==> config.mk <==
export PLATFORM = ihp-sg13g2
export DESIGN_NAME = pc_source_unit_flat
export DESIGN_NICKNAME = d
export VERILOG_FILES = /design/src/rtl/pc_unit_pkg.sv /design/src/rtl/pc_source_unit_if.sv /design/src/rtl/pc_source_unit_pc_next_mux.sv /design/src/rtl/pc_source_unit.sv /design/src/flat_wrapper.sv
export SDC_FILE = /design/constraint.sdc
export NUM_CORES = 1
export LEC_CHECK = 0
export BUFFER_PORTS_ARGS = -buffer_cell sg13g2_buf_2
export CORE_UTILIZATION = 55
export DETAILED_ROUTE_END_ITERATION = 16
export PLACE_DENSITY = 0.95
export SLEW_MARGIN = 20
export SYNTH_ARGS = -nofsm -noshare
export SYNTH_HDL_FRONTEND = slang
export SYNTH_SLANG_ARGS = --single-unit
export TNS_END_PERCENT = 100
==> constraint.sdc <==
create_clock -name clk -period 1.9 [get_ports clk]
set_input_delay 0.285 -clock clk [delete_from_list [all_inputs] [get_ports clk]]
set_output_delay 0.285 -clock clk [all_outputs]
set_load 0.02 [all_outputs]
==> src/rtl/pc_unit_pkg.sv <==
`default_nettype none
// ============================================================================
// Module  : pc_unit_pkg
// Purpose : Shared types and codes for the registered PC-source unit:
//           FSM states, branch-condition codes, next-PC source codes and
//           exception cause codes.
// Revision: 1.0  initial release
// ============================================================================
package pc_unit_pkg;

  // Exception sequencing states
  typedef enum logic [1:0] {
    ST_RUN     = 2'd0,
    ST_TRAP    = 2'd1,
    ST_HANDLER = 2'd2
  } pc_state_e;

  // Branch condition codes (cond_mode)
  localparam logic [1:0] COND_EQ = 2'b00;  // alu_zero
  localparam logic [1:0] COND_NE = 2'b01;  // !alu_zero
  localparam logic [1:0] COND_GT = 2'b10;  // alu_gt
  localparam logic [1:0] COND_LE = 2'b11;  // !alu_gt

  // Next-PC source codes (src_sel)
  localparam logic [1:0] SRC_ALU_RESULT = 2'b00;
  localparam logic [1:0] SRC_ALU_OUT    = 2'b01;
  localparam logic [1:0] SRC_JUMP       = 2'b10;
  localparam logic [1:0] SRC_EPC        = 2'b11;

  // Exception cause codes (exc_cause)
  localparam logic [1:0] CAUSE_OPCODE   = 2'd0;
  localparam logic [1:0] CAUSE_OVERFLOW = 2'd1;
  localparam logic [1:0] CAUSE_DIV_ZERO = 2'd2;
  localparam logic [1:0] CAUSE_RESERVED = 2'd3;

endpackage
`default_nettype wire

==> src/rtl/pc_source_unit_if.sv <==
`default_nettype none
// ============================================================================
// Module  : pc_source_unit_if
// Purpose : Control/ALU-facing bundle of the PC-source unit. The master side
//           (control FSM + ALU) drives the request/data signals; the slave
//           side (pc_source_unit) drives PC, EPC and exception status.
// Revision: 1.0  initial release
// ============================================================================
interface pc_source_unit_if #(
  parameter int WIDTH = 32
);
  logic             pc_write;
  logic             pc_write_cond;
  logic [1:0]       cond_mode;
  logic             alu_zero;
  logic             alu_gt;
  logic [1:0]       src_sel;
  logic [WIDTH-1:0] alu_result;
  logic [WIDTH-1:0] alu_out;
  logic [25:0]      instr_index;
  logic             exc_req;
  logic [1:0]       exc_cause;
  logic [WIDTH-1:0] pc;
  logic [WIDTH-1:0] epc;
  logic             exc_ack;
  logic [1:0]       cause_q;
  logic             in_handler;
  logic             double_fault;

  modport master (
    output pc_write, pc_write_cond, cond_mode, alu_zero, alu_gt, src_sel,
           alu_result, alu_out, instr_index, exc_req, exc_cause,
    input  pc, epc, exc_ack, cause_q, in_handler, double_fault
  );

  modport slave (
    input  pc_write, pc_write_cond, cond_mode, alu_zero, alu_gt, src_sel,
           alu_result, alu_out, instr_index, exc_req, exc_cause,
    output pc, epc, exc_ack, cause_q, in_handler, double_fault
  );

endinterface
`default_nettype wire

==> src/rtl/pc_source_unit_pc_next_mux.sv <==
`default_nettype none
// ============================================================================
// Module  : pc_next_mux
// Purpose : 4:1 next-PC selector indexed by the src_sel code.
// Revision: 1.0  initial release
// ============================================================================
module pc_next_mux
  import pc_unit_pkg::*;
#(
  parameter int WIDTH = 32
) (
  input  wire logic [1:0]       sel,
  input  wire logic [WIDTH-1:0] in_alu_result,
  input  wire logic [WIDTH-1:0] in_alu_out,
  input  wire logic [WIDTH-1:0] in_jump,
  input  wire logic [WIDTH-1:0] in_epc,
  output logic      [WIDTH-1:0] next_pc
);

  // Pure selection; no priority between sources
  always_comb begin
    next_pc = in_alu_result;
    case (sel)
      SRC_ALU_RESULT: next_pc = in_alu_result;
      SRC_ALU_OUT:    next_pc = in_alu_out;
      SRC_JUMP:       next_pc = in_jump;
      SRC_EPC:        next_pc = in_epc;
      default:        next_pc = in_alu_result;
    endcase
  end

endmodule
`default_nettype wire

==> src/rtl/pc_source_unit.sv <==
`default_nettype none
// ============================================================================
// Module  : pc_source_unit
// Purpose : Registered PC/EPC unit for the multicycle MIPS datapath. Selects
//           the next PC, qualifies conditional branches and sequences
//           exception entry (RUN->TRAP->HANDLER) and eret, with a sticky
//           double-fault guard for exceptions raised inside the handler.
// Revision: 1.0  initial release
// ============================================================================
module pc_source_unit
  import pc_unit_pkg::*;
#(
  parameter int               WIDTH        = 32,
  parameter logic [WIDTH-1:0] RESET_VECTOR = '0,
  parameter logic [WIDTH-1:0] EXC_BASE     = WIDTH'('h0000_0100),
  parameter int               VEC_STRIDE   = 4,
  parameter logic [WIDTH-1:0] DF_VECTOR    = WIDTH'('h0000_0180),
  parameter int               EPC_OFFSET   = 4
) (
  input wire logic         clk,
  input wire logic         reset_n,
  pc_source_unit_if.slave  bus
);

  pc_state_e        state_q, state_d;
  logic [WIDTH-1:0] pc_q, pc_d;
  logic [WIDTH-1:0] epc_q, epc_d;
  logic [1:0]       cause_lat_q, cause_lat_d;
  logic             exc_ack_q, exc_ack_d;
  logic             in_handler_q, in_handler_d;
  logic             double_fault_q, double_fault_d;

  logic [WIDTH-1:0] jump_target;
  logic [WIDTH-1:0] mux_pc;
  logic [WIDTH-1:0] exc_vector;
  logic             cond_true;
  logic             take;

  // Jump target keeps the PC region bits above bit 27; at WIDTH==28 there are none
  generate
    if (WIDTH > 28) begin : g_jump_region
      assign jump_target = {pc_q[WIDTH-1:28], bus.instr_index, 2'b00};
    end else begin : g_jump_flat
      assign jump_target = {bus.instr_index, 2'b00};
    end
  endgenerate

  assign exc_vector = EXC_BASE + (WIDTH'(bus.exc_cause) * WIDTH'(VEC_STRIDE));

  pc_next_mux #(
    .WIDTH (WIDTH)
  ) u_next_mux (
    .sel           (bus.src_sel),
    .in_alu_result (bus.alu_result),
    .in_alu_out    (bus.alu_out),
    .in_jump       (jump_target),
    .in_epc        (epc_q),
    .next_pc       (mux_pc)
  );

  // Branch qualification from ALU flags
  always_comb begin
    cond_true = 1'b0;
    case (bus.cond_mode)
      COND_EQ: cond_true = bus.alu_zero;
      COND_NE: cond_true = !bus.alu_zero;
      COND_GT: cond_true = bus.alu_gt;
      COND_LE: cond_true = !bus.alu_gt;
      default: cond_true = 1'b0;
    endcase
    take = bus.pc_write | (bus.pc_write_cond & cond_true);
  end

  // Next-state for PC, EPC, cause and exception sequencing
  always_comb begin
    state_d        = state_q;
    pc_d           = pc_q;
    epc_d          = epc_q;
    cause_lat_d    = cause_lat_q;
    exc_ack_d      = 1'b0;
    double_fault_d = double_fault_q;
    case (state_q)
      ST_RUN: begin
        if (bus.exc_req) begin
          // Exception wins over any simultaneous PC write; PC was already incremented
          epc_d       = pc_q - WIDTH'(EPC_OFFSET);
          cause_lat_d = bus.exc_cause;
          pc_d        = exc_vector;
          exc_ack_d   = 1'b1;
          state_d     = ST_TRAP;
        end else if (take) begin
          // eret from RUN just reloads EPC; no state change
          pc_d = mux_pc;
        end
      end
      ST_TRAP: begin
        state_d = ST_HANDLER;
      end
      ST_HANDLER: begin
        if (bus.exc_req) begin
          pc_d           = DF_VECTOR;
          double_fault_d = 1'b1;
        end else if (take) begin
          pc_d = mux_pc;
          if (bus.src_sel == SRC_EPC) begin
            state_d = ST_RUN;
          end
        end
      end
      default: begin
        state_d = ST_RUN;
      end
    endcase
    in_handler_d = (state_d != ST_RUN);
  end

  // State and output registers
  always_ff @(posedge clk or negedge reset_n) begin
    if (!reset_n) begin
      state_q        <= ST_RUN;
      pc_q           <= RESET_VECTOR;
      epc_q          <= '0;
      cause_lat_q    <= CAUSE_OPCODE;
      exc_ack_q      <= 1'b0;
      in_handler_q   <= 1'b0;
      double_fault_q <= 1'b0;
    end else begin
      state_q        <= state_d;
      pc_q           <= pc_d;
      epc_q          <= epc_d;
      cause_lat_q    <= cause_lat_d;
      exc_ack_q      <= exc_ack_d;
      in_handler_q   <= in_handler_d;
      double_fault_q <= double_fault_d;
    end
  end

  assign bus.pc           = pc_q;
  assign bus.epc          = epc_q;
  assign bus.cause_q      = cause_lat_q;
  assign bus.exc_ack      = exc_ack_q;
  assign bus.in_handler   = in_handler_q;
  assign bus.double_fault = double_fault_q;

endmodule
`default_nettype wire

==> src/flat_wrapper.sv <==
// flat-port wrapper written by rule: the top's interface ports become plain ports
module pc_source_unit_flat import pc_unit_pkg::*;
#(
  parameter int               WIDTH        = 32,
  parameter logic [WIDTH-1:0] RESET_VECTOR = '0,
  parameter logic [WIDTH-1:0] EXC_BASE     = WIDTH'('h0000_0100),
  parameter int               VEC_STRIDE   = 4,
  parameter logic [WIDTH-1:0] DF_VECTOR    = WIDTH'('h0000_0180),
  parameter int               EPC_OFFSET   = 4
)
  (clk, reset_n, bus_pc_write, bus_pc_write_cond, bus_cond_mode, bus_alu_zero, bus_alu_gt, bus_src_sel, bus_alu_result, bus_alu_out, bus_instr_index, bus_exc_req, bus_exc_cause, bus_pc, bus_epc, bus_exc_ack, bus_cause_q, bus_in_handler, bus_double_fault);
  pc_source_unit_if #(.WIDTH(WIDTH)) bus_i ();
  input wire logic clk;
  input wire logic reset_n;
  input wire logic [$bits(bus_i.pc_write)-1:0] bus_pc_write;
  input wire logic [$bits(bus_i.pc_write_cond)-1:0] bus_pc_write_cond;
  input wire logic [$bits(bus_i.cond_mode)-1:0] bus_cond_mode;
  input wire logic [$bits(bus_i.alu_zero)-1:0] bus_alu_zero;
  input wire logic [$bits(bus_i.alu_gt)-1:0] bus_alu_gt;
  input wire logic [$bits(bus_i.src_sel)-1:0] bus_src_sel;
  input wire logic [$bits(bus_i.alu_result)-1:0] bus_alu_result;
  input wire logic [$bits(bus_i.alu_out)-1:0] bus_alu_out;
  input wire logic [$bits(bus_i.instr_index)-1:0] bus_instr_index;
  input wire logic [$bits(bus_i.exc_req)-1:0] bus_exc_req;
  input wire logic [$bits(bus_i.exc_cause)-1:0] bus_exc_cause;
  output wire logic [$bits(bus_i.pc)-1:0] bus_pc;
  output wire logic [$bits(bus_i.epc)-1:0] bus_epc;
  output wire logic [$bits(bus_i.exc_ack)-1:0] bus_exc_ack;
  output wire logic [$bits(bus_i.cause_q)-1:0] bus_cause_q;
  output wire logic [$bits(bus_i.in_handler)-1:0] bus_in_handler;
  output wire logic [$bits(bus_i.double_fault)-1:0] bus_double_fault;
  assign bus_i.pc_write = bus_pc_write;
  assign bus_i.pc_write_cond = bus_pc_write_cond;
  assign bus_i.cond_mode = bus_cond_mode;
  assign bus_i.alu_zero = bus_alu_zero;
  assign bus_i.alu_gt = bus_alu_gt;
  assign bus_i.src_sel = bus_src_sel;
  assign bus_i.alu_result = bus_alu_result;
  assign bus_i.alu_out = bus_alu_out;
  assign bus_i.instr_index = bus_instr_index;
  assign bus_i.exc_req = bus_exc_req;
  assign bus_i.exc_cause = bus_exc_cause;
  assign bus_pc = bus_i.pc;
  assign bus_epc = bus_i.epc;
  assign bus_exc_ack = bus_i.exc_ack;
  assign bus_cause_q = bus_i.cause_q;
  assign bus_in_handler = bus_i.in_handler;
  assign bus_double_fault = bus_i.double_fault;
  pc_source_unit #(.WIDTH(WIDTH), .RESET_VECTOR(RESET_VECTOR), .EXC_BASE(EXC_BASE), .VEC_STRIDE(VEC_STRIDE), .DF_VECTOR(DF_VECTOR), .EPC_OFFSET(EPC_OFFSET)) u_core (.clk(clk), .reset_n(reset_n), .bus(bus_i));
endmodule
==> results of run 1 <==
## flip-flops by register name, indices dropped and copies added, names as in the netlist
name,count
u_core.bus.cause_q,2
u_core.bus.double_fault,1
u_core.bus.epc,32
u_core.bus.in_handler,1
u_core.bus.pc,32
u_core.state_q,2
## critical path, delay by kind of cell, from the launching register on
kind | cells | cell delay [ps]
and+or+nand+nor | 5 | 980
DFF | 1 | 220
buffers and inverters | 1 | 190
## synth_stat cells (3+ instances only)
cell type,number
sg13g2_a22oi_1,11
sg13g2_xnor2_1,16
sg13g2_nor2b_1,9
sg13g2_mux4_1,26
sg13g2_inv_1,38
sg13g2_nor4_1,10
sg13g2_nor3_1,10
sg13g2_buf_1,23
sg13g2_o21ai_1,65
sg13g2_nand3_1,40
sg13g2_and3_1,3
sg13g2_dfrbpq_1,70
sg13g2_nand2b_1,8
sg13g2_a21o_1,3
sg13g2_and2_1,12
sg13g2_buf_2,10
sg13g2_mux2_1,5
sg13g2_nor2_1,8
sg13g2_a21oi_1,11
sg13g2_nand2_1,37
## logic make-up (layout without fill, tap and decap cells)
| group | Yosys count | in the layout |
|---|---|---|
| compound gates | 93 | 93 |
| xor+xnor | 17 | 17 |
| buf+inv | 73 | 290 |
| flops | 70 | 70 |
| mux | 31 | 31 |
| simple gates | 154 | 154 |
## metrics by stage
stage | hold slack [ps] | power [uW]
after CTS | 138 | 5900
after global routing | 119 | 6170
final | 151 | 5890
after floorplan | 328 | 4040
after global placement | 283 | 4730
after detailed placement | 286 | 4830
## worst paths after layout
kind | startpoint | end | slack, ps
min in group asynchronous | reset_n | u_core.bus.epc[29]$_DFFE_PN0P_ | 190
max | u_core.bus.pc[7]$_DFFE_PN0P_ | u_core.bus.epc[31]$_DFFE_PN0P_ | 390
max reg2reg | u_core.bus.pc[7]$_DFFE_PN0P_ | u_core.bus.epc[31]$_DFFE_PN0P_ | 390
min | bus_exc_cause[0] | u_core.bus.cause_q[0]$_DFFE_PN0P_ | 150
max in group asynchronous | reset_n | u_core.bus.double_fault$_DFFE_PN0P_ | 1140
min reg2reg | u_core.bus.double_fault$_DFFE_PN0P_ | u_core.bus.double_fault$_DFFE_PN0P_ | 290
## final cells by class
cell class,count,area (um^2),share of cell area
repair buffers,225,1950,0.202
clock buffers,17,392,0.0405
inverters,38,207,0.0214
multi-input cells,295,3630,0.376
clock inverters,10,54.4,0.00563
flip-flops and latches,70,3430,0.355
## power breakdown
part | switching [uW] | internal [uW] | total [uW]
sequential | 344 | 2700 | 3040
clock | 411 | 651 | 1060
combinational | 1040 | 752 | 1790
## layer usage
layer / global-route usage / vias to the layer above
Metal4: 0.00293 / 5
Metal2: 0.313 / 1936
Metal3: 0.173 / 218
Metal1: - / 2067
Metal5: 0 / -
==> results.md, run 1 <==
Logic synthesis:
- After technology mapping, the gate count stands at 438.
- After synthesis the netlist holds a flip-flop and latch count of 70.
- The number of nets in the synthesized netlist is 541.
- The sequential element share of the synthesized area is 0.453.
- The portion of synthesized area spent on multiplexers is 0.143.
- The xor-xnor portion of the synthesized cell area is 0.0326.
- After synthesis, the largest family of logic cells by area is simple AND/OR/NAND/NOR gates.
- Of the total synthesized cell area, the portion taken by AND, OR, NAND and NOR gates is 0.187.
- The post-synthesis average cell area is 17.3 um^2.
- The most used flip-flop cell after synthesis is sg13g2_dfrbpq_1.
- The share of the synthesized area in compound gates (AO/OA/AOI/OAI) is 0.118.
- The synthesized netlist contains 36 unique library cells.
- After synthesis the cells add up to 7560 um^2.
- The biggest area consumer among synthesized cells is sg13g2_dfrbpq_1.
- Yosys attributes the largest share of cell area to sg13g2_dfrbpq_1, sg13g2_mux4_1, sg13g2_o21ai_1, sg13g2_nand3_1, sg13g2_nand2_1.
- For this run, the number of Yosys warnings is 1.
- The share of synthesized area in the top cell type comes to 0.453.

Placement:
- Before CTS, the worst setup slack after placement is 413 ps.
- At the end of routability-driven placement, the weighted congestion stood at 0.603.
- Once placement finished, the instance area stood at 9220 um^2.
- After detailed placement, the design holds a cell count of 628.
- The number of buffer cells added on primary ports is 171.
- Summed over all nets, the half-perimeter wirelength after detailed placement is 16500 um.

Floorplan:
- The die height is 152 um.
- The die area is 23200 um^2.
- The core region is 13200 um^2.
- Across the placement rows, the number of tap cells is 0.
- The floorplan step set the die width to 152 um.
- The number of I/O pins is 172.
- The initial utilization of the core area, before any placement, comes to 0.572.
- The site row count is 30.

Layout:
- The synthesis-to-finish area growth is 27.8%.
- The count of nets after finishing is 750.
- The non-filler instance count after layout is 655.
- In the final layout, the share of cells above drive strength 1 is 0.308.
- The area of all placed cells without fillers is 9670 um^2.
- The antenna cell count is 0.
- The utilization after layout is 0.731.
- The filler cells instantiated in the layout total 569.
- In the layout the commonest cells are sg13g2_buf_2, sg13g2_dfrbpq_1, sg13g2_o21ai_1.
- The most common library cell in the layout ignoring fill and taps is sg13g2_buf_2.

Hold path:
- The hold-critical path depth is 2.
- The tightest min-delay check is of the in -> reg type.

Routing:
- The routed design uses 8780 um of Metal3 wire.
- The count of unresolved DRC violations after routing is 0.
- The remaining antenna violation count is 0.
- Routed signal wires occupy layers up through Metal5.
- The vias after detailed routing is 4226.
- The routed design has 20200 um of wire.
- After detailed routing, the number of vias per cell comes to 6.45.
- The initial DRC count is 391.
- The average wire length per cell after detail routing is 30.8 um.
- The Metal2 layer wirelength in the final routing is 10200 um.
- The routed wire length on Metal4 is 1190 um.
- The pre-antenna-repair detailed-routing pass consisted of 5 iterations.

Setup path:
- The logic depth of the worst register-to-register path is 6.
- The critical setup path kind is reg -> reg.
- Along the worst path, the maximum fanout reaches 7.
- The sort of element at the end of the critical path is a register.
- The signal on the critical path passes through nor4_1, nand4_1, buf_1, or3_2, nor3_1, or3_1.
- The critical path data required time is 2130 ps.
- The worst setup path is launched from a register.
- For this design, the slowest cell found on the critical path is sg13g2_nor4_1.
- The peak per-stage delay on the critical path is 340 ps.
- Data on the critical path arrives at its endpoint at 1740 ps.

STA:
- The aggregate negative setup slack is 0 ps.
- Setup repair after global routing left no endpoint under its margin.
- In the finished design, the share of the clock period the worst path needs comes to 0.796.
- The final hold violation count is 0.
- The minimum clock period is 1510 ps.
- The number of slew-limit violations in the final report is 0.
- For the pin with the worst max-slew slack, the measured transition is 346 ps.
- Setup violations remaining at the end of the flow were counted as 0.
- For the final database, setup skew stands at 7.56 ps.
- The final worst-path setup slack is 387 ps.
- The remaining max-slew budget at the tightest pin is 0.862.
- The maximum clock frequency is 661 MHz.
- The max-fanout violation count is 1.

GRT:
- The all-layer global routing usage is 0.118.
- The maximum number of pins on one net before global-route repair is 17.
- The first global-routing pass estimated 30400 um of wire.
- Summed over all layers, the global routing overflow is 0.
- The number of global-route vias before repair is 4089.
- The initial antenna violation count is 0.

Clock tree:
- The clock buffer count from CTS is 17.
- At the later pin of the worst-skew pair, clock insertion delay measures 340 ps.
- No sink is reached through more buffers than the 2 on the longest clock path.
- The TritonCTS clock tree is done.
- The post-CTS repair timing setup buffer count is 0.
- The clock edge transition at the registers on the reported setup and hold paths is 40 ps.
- In this run, post-CTS hold repair placed 0 buffers.
- The tree built by TritonCTS fans out to 70 sinks.
- The H-tree generated during clock tree synthesis spans 4 levels.
- The count of instances resized after the clock tree is built is 0.
- The root cell of the clock tree is sg13g2_buf_4.

Outcome:
- The checks that failed: fanout limit.
- The run finished, with violations left.

Power and ir drop:
- The power per standard cell area is 610 nW/um^2.
- IR analysis of the VDD net gives a maximum drop of 0.00963 V.
- The static power due to leakage is 0.297 uW.

Job:
- Across the run, the number of max-cap violations was 0.
Note: power is estimated with default switching activity, not from simulation.
==> run 2: changes to the inputs <==
--- a/config.mk
+++ b/config.mk
@@ -6,9 +6,9 @@
 export NUM_CORES = 1
 export LEC_CHECK = 0
 export BUFFER_PORTS_ARGS = -buffer_cell sg13g2_buf_2
-export CORE_UTILIZATION = 55
+export CORE_UTILIZATION = 46
 export DETAILED_ROUTE_END_ITERATION = 16
-export PLACE_DENSITY = 0.95
+export PLACE_DENSITY = 0.86
 export SLEW_MARGIN = 20
 export SYNTH_ARGS = -nofsm -noshare
 export SYNTH_HDL_FRONTEND = slang
==> constraint.sdc (replaced) <==
create_clock -name clk -period 1.3 [get_ports clk]
set_input_delay 0.195 -clock clk [delete_from_list [all_inputs] [get_ports clk]]
set_output_delay 0.195 -clock clk [all_outputs]
set_load 0.02 [all_outputs]
==> results.md, run 2 (synthesis gave the netlist of run 1 again) <==
Clock tree:
- The clock tree buffer depth is 2 (unchanged).
- The clock insertion delay at the later pin of the skew report is 330 ps (about the same).
- The root cell of the clock tree is sg13g2_buf_4.
- The number of H-tree levels came to 4 (unchanged).
- The clock buffer count from CTS is 17 (unchanged).
- The number of hold-repair buffers added at the cts stage was 0 (unchanged).
- TritonCTS built the clock tree.
- The clock sink total came to 70 (unchanged).
- The clock edge transition at the registers on the reported setup and hold paths was 30 ps (about the same).

Routing:
- The count of unresolved DRC violations after routing is 0 (unchanged).
- The via-per-instance ratio came to 6.09 (-5.7%).
- The average wire length per cell after detail routing is 29.1 um (-5.5%).
- The initial DRC count is 221 (-43%).
- The remaining antenna violation count was 0 (unchanged).
- The vias after detailed routing was 4114 (-2.7%).
- The total routed wirelength is 19700 um (-2.5%).
- The first-pass iteration count of the detailed router came to 4 (-1).

STA:
- The post-route clock period utilization is 0.956 (+0.160).
- The slew of the pin with the lowest slew margin is 282 ps (-63.6 ps).
- The max-fanout violation count is 1 (unchanged).
- The remaining max-slew budget at the tightest pin is 0.887 (+0.0254).
- The worst setup skew after layout was 6.91 ps (-0.649 ps).
- The maximum clock frequency is 804 MHz (+22%).
- The final hold violation count is 0 (unchanged).
- The worst hold slack across all endpoints is 59.8 ps (-91.2 ps).
- The number of slew-limit violations in the final report was 0 (unchanged).
- The minimum clock period is 1240 ps (-269 ps).
- The count of endpoints failing setup in the final report is 0 (unchanged).
- Setup repair after global routing left no endpoint under its margin.

Setup path:
- The maximum fanout along the worst path was 7 (unchanged).
- The worst path arrival time came to 1460 ps (-280 ps).
- The peak per-stage delay on the critical path came to 210 ps (-130 ps).
- STA classifies the critical path startpoint as a register.
- The critical path is of the reg -> reg type.
- Walking the worst path, the cells encountered are nor4_2, nand4_1, buf_4, or3_2, nor3_1, or3_1.
- The buffers plus inverters on the worst setup path is 1 (unchanged).
- The worst setup path is captured at a register.
- The slowest stage of the critical path is the sg13g2_dfrbpq_1 cell.
- The critical path data required time is 1520 ps (-610 ps).
- The kind of cell adding the most delay to the critical path is simple AND/OR/NAND/NOR gates.

GRT:
- The total congestion overflow after global routing is 0 (unchanged).
- The maximum number of pins on one net before global-route repair came to 17 (unchanged).
- The initial antenna violation count came to 0 (unchanged).
- The number of global-route vias before repair came to 4236 (+3.6%).
- The first-pass GRT wire length is 29700 um (-2.4%).
- The all-layer global routing usage is 0.0999 (-0.0179).

Job:
- The max-capacitance violation count came to 0 (unchanged).

Floorplan:
- The effective utilization at floorplan is 0.475 (-0.0969).
- The die area came to 26600 um^2 (+15%).
- The die height is 163 um (+7.2%).
- The die span in x was 163 um (+7.2%).
- The number of I/O pins was 172 (unchanged).
- The number of well-tap cells placed came to 0 (unchanged).
- The site row count is 33 (+10%).
- The area inside the core boundary came to 15900 um^2 (+20%).

Outcome:
- The flow ran to the end, but the final reports show violations.
- The checks that failed: fanout limit.

Layout:
- The proportion of layout cells with a drive suffix above 1 came to 0.318 (+0.00965).
- The area of all placed cells without fillers is 9910 um^2 (+2.5%).
- The antenna cell count is 0 (unchanged).
- From synthesis to final layout, the design area changed by 31.1%.
- The count of nets after finishing is 771 (+2.8%).
- Leaving out fill and tap cells, the most frequent cells in the layout are sg13g2_buf_2, sg13g2_dfrbpq_1, sg13g2_o21ai_1.
- Leaving out fill and tap cells, the most frequent cell in the layout is sg13g2_buf_2.

Hold path:
- The min-delay analysis places its worst path in the category in -> reg.

Placement:
- The cell area reported after detailed placement is 9410 um^2 (+2.1%).
- The final HPWL from detailed placement is 16400 um (-0.88%).
- The number of buffer cells added on primary ports is 171 (unchanged).
- The final weighted congestion in routability-driven placement came to 0.586 (-2.8%).

Power and ir drop:
- The power per standard cell area is 876 nW/um^2 (+44%).
- The worst IR drop on VDD is 0.0137 V (+42%).
- The total design power was 8680 uW (+47%).
- The static power due to leakage was 0.444 uW (+49%).
==> run 2: cell count changes in the layout (fill, tap and decap cells not counted) <==
cell	change
sg13g2_nor4_2	+1
sg13g2_buf_1	+9
sg13g2_nor4_1	-1
sg13g2_buf_4	+3
sg13g2_buf_2	+6
sg13g2_buf_8	+3
==> run 2: area by class of cell <==
cell class	instances	area [um^2]
repair buffers	246	2190
fillers	803	6010
flip-flops and latches	70	3430
clock inverters	10	54.4
multi-input cells	295	3640
clock buffers	17	392
inverters	38	207
==> run 2: worst paths after layout <==
kind | slack, ps | depth (start not counted) | start | to
max in group asynchronous | 790 | 3 | reset_n | u_core.bus.epc[6]$_DFFE_PN0P_
max reg2reg | 60 | 6 | u_core.bus.pc[5]$_DFFE_PN0P_ | u_core.bus.epc[31]$_DFFE_PN0P_
min | 60 | 3 | bus_exc_cause[1] | u_core.bus.pc[3]$_DFFE_PN0P_
min reg2reg | 290 | 1 | u_core.bus.double_fault$_DFFE_PN0P_ | u_core.bus.double_fault$_DFFE_PN0P_
max | 60 | 6 | u_core.bus.pc[5]$_DFFE_PN0P_ | u_core.bus.epc[31]$_DFFE_PN0P_
min in group asynchronous | 110 | 1 | reset_n | u_core.state_q[1]$_DFF_PN0_
==> run 2: where the power goes <==
group          switching (uW)  internal (uW)
combinational            1590           1170
clock                     599            949
sequential                428           3940
total                    2620           6060
==> run 2: through the flow <==
stage,worst slack (ps),instances,setup TNS [ps],utilization
finish,56.8,676,0,0.622
global route,1.20,676,0,0.622
CTS,31.6,671,0,0.620
detailed placement,-5.12,644,-13.1,0.591
global placement,47.8,644,0,0.591
floorplan,5.14,438,0,-
==> run 2: layer usage <==
layer,track usage,vias up,routed length (um)
Metal1,-,2102,-
Metal2,0.252,1897,10200
Metal3,0.156,115,8880
Metal4,0.00155,0,577
Metal5,0,-,0
==> run 2: what timing repair did <==
| item | CTS | global route |
|---|---|---|
| pin swaps | 0 | 2 |
| gates cloned | 0 | 0 |
| resized for setup | 1 | 2 |
| setup buffers | 0 | 5 |
| endpoints found under the setup margin | 1 | 11 |
==> run 2: worst register-to-register path, stage delays in order, from the launching register on <==
cell and delay, ps:
sg13g2_dfrbpq_1 210, sg13g2_nor4_2 190, sg13g2_nand4_1 160, sg13g2_buf_4 140, sg13g2_or3_2 210, sg13g2_nor3_1 120, sg13g2_or3_1 110
==> run 3: changes to the inputs <==
--- a/config.mk
+++ b/config.mk
@@ -6,6 +6,7 @@
 export NUM_CORES = 1
 export LEC_CHECK = 0
 export BUFFER_PORTS_ARGS = -buffer_cell sg13g2_buf_2
+export CORE_MARGIN = 18
 export CORE_UTILIZATION = 46
 export DETAILED_ROUTE_END_ITERATION = 16
 export PLACE_DENSITY = 0.86
==> results.md, run 3 (synthesis gave the netlist of run 1 again) <==
STA:
- The count of endpoints failing setup in the final report is 0 (unchanged).
- The max-fanout violation count was 1 (unchanged).
- The post-route clock period utilization came to 0.976 (+0.0197).
- The minimum clock period is 1270 ps (+25.6 ps).
- The remaining max-slew budget at the tightest pin is 0.906 (+0.0190).
- The worst setup skew after layout is 3.88 ps (-3.03 ps).
- The slew of the pin with the lowest slew margin is 235 ps (-47.6 ps).
- The number of slew-limit violations in the final report came to 0 (unchanged).
- The aggregate negative setup slack is 0 ps (unchanged).
- The maximum clock frequency is 788 MHz (-2.0%).
- The final hold violation count is 0 (unchanged).

Routing:
- The average wire length per cell after detail routing is 29.8 um (+2.1%).
- The first-pass iteration count of the detailed router is 4 (unchanged).
- The via-per-instance ratio came to 6.08 (-0.16%).
- The initial DRC count came to 306 (+38%).
- The total routed wirelength was 20300 um (+3.0%).
- The remaining antenna violation count is 0 (unchanged).
- The vias after detailed routing is 4144 (+0.73%).
- The count of unresolved DRC violations after routing was 0 (unchanged).

Floorplan:
- The number of I/O pins came to 172 (unchanged).
- The die height came to 164 um (+0.61%).
- The number of well-tap cells placed is 0 (unchanged).
- The area inside the core boundary is 15900 um^2 (unchanged).
- The die span in x is 164 um (+0.61%).
- The site row count is 33 (unchanged).
- The effective utilization at floorplan is 0.475 (unchanged).
- The die area was 27000 um^2 (+1.2%).

Setup path:
- The critical path data required time is 1520 ps (about the same).
- The worst path arrival time is 1480 ps (+20 ps).
- The category of the worst setup path launch point is a register.
- The maximum fanout along the worst path is 5 (-2).
- STA classifies the critical path endpoint as a register.
- The logic depth of the worst register-to-register path is 6 (unchanged).
- The critical setup path kind is reg -> reg.
- The reg-to-reg critical path startpoint is u_core.bus.pc[17]$_DFFE_PN0P_.
- The timing startpoint of the critical path is u_core.bus.pc[17]$_DFFE_PN0P_.

Clock tree:
- The number of hold-repair buffers added at the cts stage is 0 (unchanged).
- The number of H-tree levels is 4 (unchanged).
- The clock tree buffer depth is 2 (unchanged).
- The clock sink total was 70 (unchanged).
- The clock insertion delay at the later pin of the skew report is 340 ps (about the same).
- The root cell of the clock tree is sg13g2_buf_4.
- The TritonCTS clock tree is done.
- The clock buffer count from CTS is 17 (unchanged).
- The clock edge transition at the registers on the reported setup and hold paths came to 30 ps (about the same).

GRT:
- The first-pass GRT wire length was 30000 um (+0.80%).
- The all-layer global routing usage is 0.101 (+0.000673).
- The Metal4 capacity usage during global routing is 0.00222 (+0.000673).
- The global routing stage identified its most utilized layer as Metal2.
- The routing usage on Metal2 is 0.262 (+0.00995).
- The initial antenna violation count is 0 (unchanged).
- The global routing usage on Metal3 is 0.151 (-0.00553).
- The total congestion overflow after global routing is 0 (unchanged).
- The number of global-route vias before repair is 4167 (-1.6%).
- The maximum number of pins on one net before global-route repair was 17 (unchanged).

Layout:
- The top cell types in the final layout, fill and taps aside, are sg13g2_buf_2, sg13g2_dfrbpq_1, sg13g2_o21ai_1.
- The count of nets after finishing is 777 (+0.78%).
- The antenna cell count is 0 (unchanged).
- The synthesis-to-finish area growth is 31.5%.
- The non-filler instance count after layout is 682 (+0.89%).
- The library cell used most frequently in the layout, excluding fill and tap cells, is sg13g2_buf_2.
- The proportion of layout cells with a drive suffix above 1 is 0.321 (+0.00307).
- The utilization after layout is 0.625 (+0.00228).

Placement:
- The final HPWL from detailed placement was 16700 um (+2.2%).
- The final weighted congestion in routability-driven placement is 0.581 (-0.84%).
- The placed instance count is 649 (+0.78%).
- The number of buffer cells added on primary ports was 171 (unchanged).

Hold path:
- The type of the worst min-delay path is in -> reg.
- The worst hold path begins at bus_exc_cause[1].
- The hold-critical path depth is 2 (-1).

Outcome:
- The checks that failed: fanout limit.
- The flow ran to the end, but the final reports show violations.

Power and ir drop:
- The power per standard cell area is 876 nW/um^2 (about the same).
- The worst IR drop on VDD is 0.0139 V (+1.3%).
- The static power due to leakage is 0.442 uW (-0.34%).

Job:
- The max-capacitance violation count is 0 (unchanged).
-- run 3: per-stage QoR --
stage	cell area, um^2	total power (uW)	hold WS (ps)	setup slack [ps]
after CTS	9890	8710	58.8	40.9
after global placement	9430	7020	276	32.1
after detailed placement	9440	7140	284	-16.4
after floorplan	7560	5910	292	5.14
final	9950	8720	70.2	31.2
after global routing	9950	9150	47.7	-47.0
-- run 3: final timing paths --
check	to	slack [ps]
max	u_core.bus.epc[30]$_DFFE_PN0P_	30
min	u_core.bus.cause_q[1]$_DFFE_PN0P_	70
max reg2reg	u_core.bus.epc[30]$_DFFE_PN0P_	30
min reg2reg	u_core.bus.double_fault$_DFFE_PN0P_	290
max in group asynchronous	u_core.bus.epc[29]$_DFFE_PN0P_	720
min in group asynchronous	u_core.bus.pc[16]$_DFFE_PN0P_	120
-- run 3: layer usage --
metal,vias up,routed length [um]
Metal1,2113,-
Metal2,1905,10700
Metal3,126,8870
Metal4,0,769
Metal5,-,0
-- run 3: repair_timing --
action | 4_1_cts | 5_1_grt
pin swaps | 0 | 7
setup buffers | 0 | 6
resized for setup | 1 | 5
setup endpoints to repair | 2 | 10
-- run 3: worst max-delay path, cell delays in order (launching register included) --
cell and delay [ps]:
sg13g2_dfrbpq_2 210, sg13g2_or4_1 220, sg13g2_or4_2 230, sg13g2_nor3_2 180, sg13g2_buf_1 110, sg13g2_nand4_1 130, sg13g2_nand3_1 60
-- run 3: cell type report --
| cell class | count | area, um^2 |
|---|---|---|
| Fill cell | 820 | 5980 |
| Timing Repair Buffer | 252 | 2220 |
| Inverter | 38 | 207 |
| Clock inverter | 10 | 54.4 |
| Multi-Input combinational cell | 295 | 3640 |
| Clock buffer | 17 | 392 |
| Sequential cell | 70 | 3430 |
-- run 3: power breakdown --
group | internal [uW] | switching [uW]
clock network | 950 | 606
logic | 1170 | 1630
registers | 3950 | 415
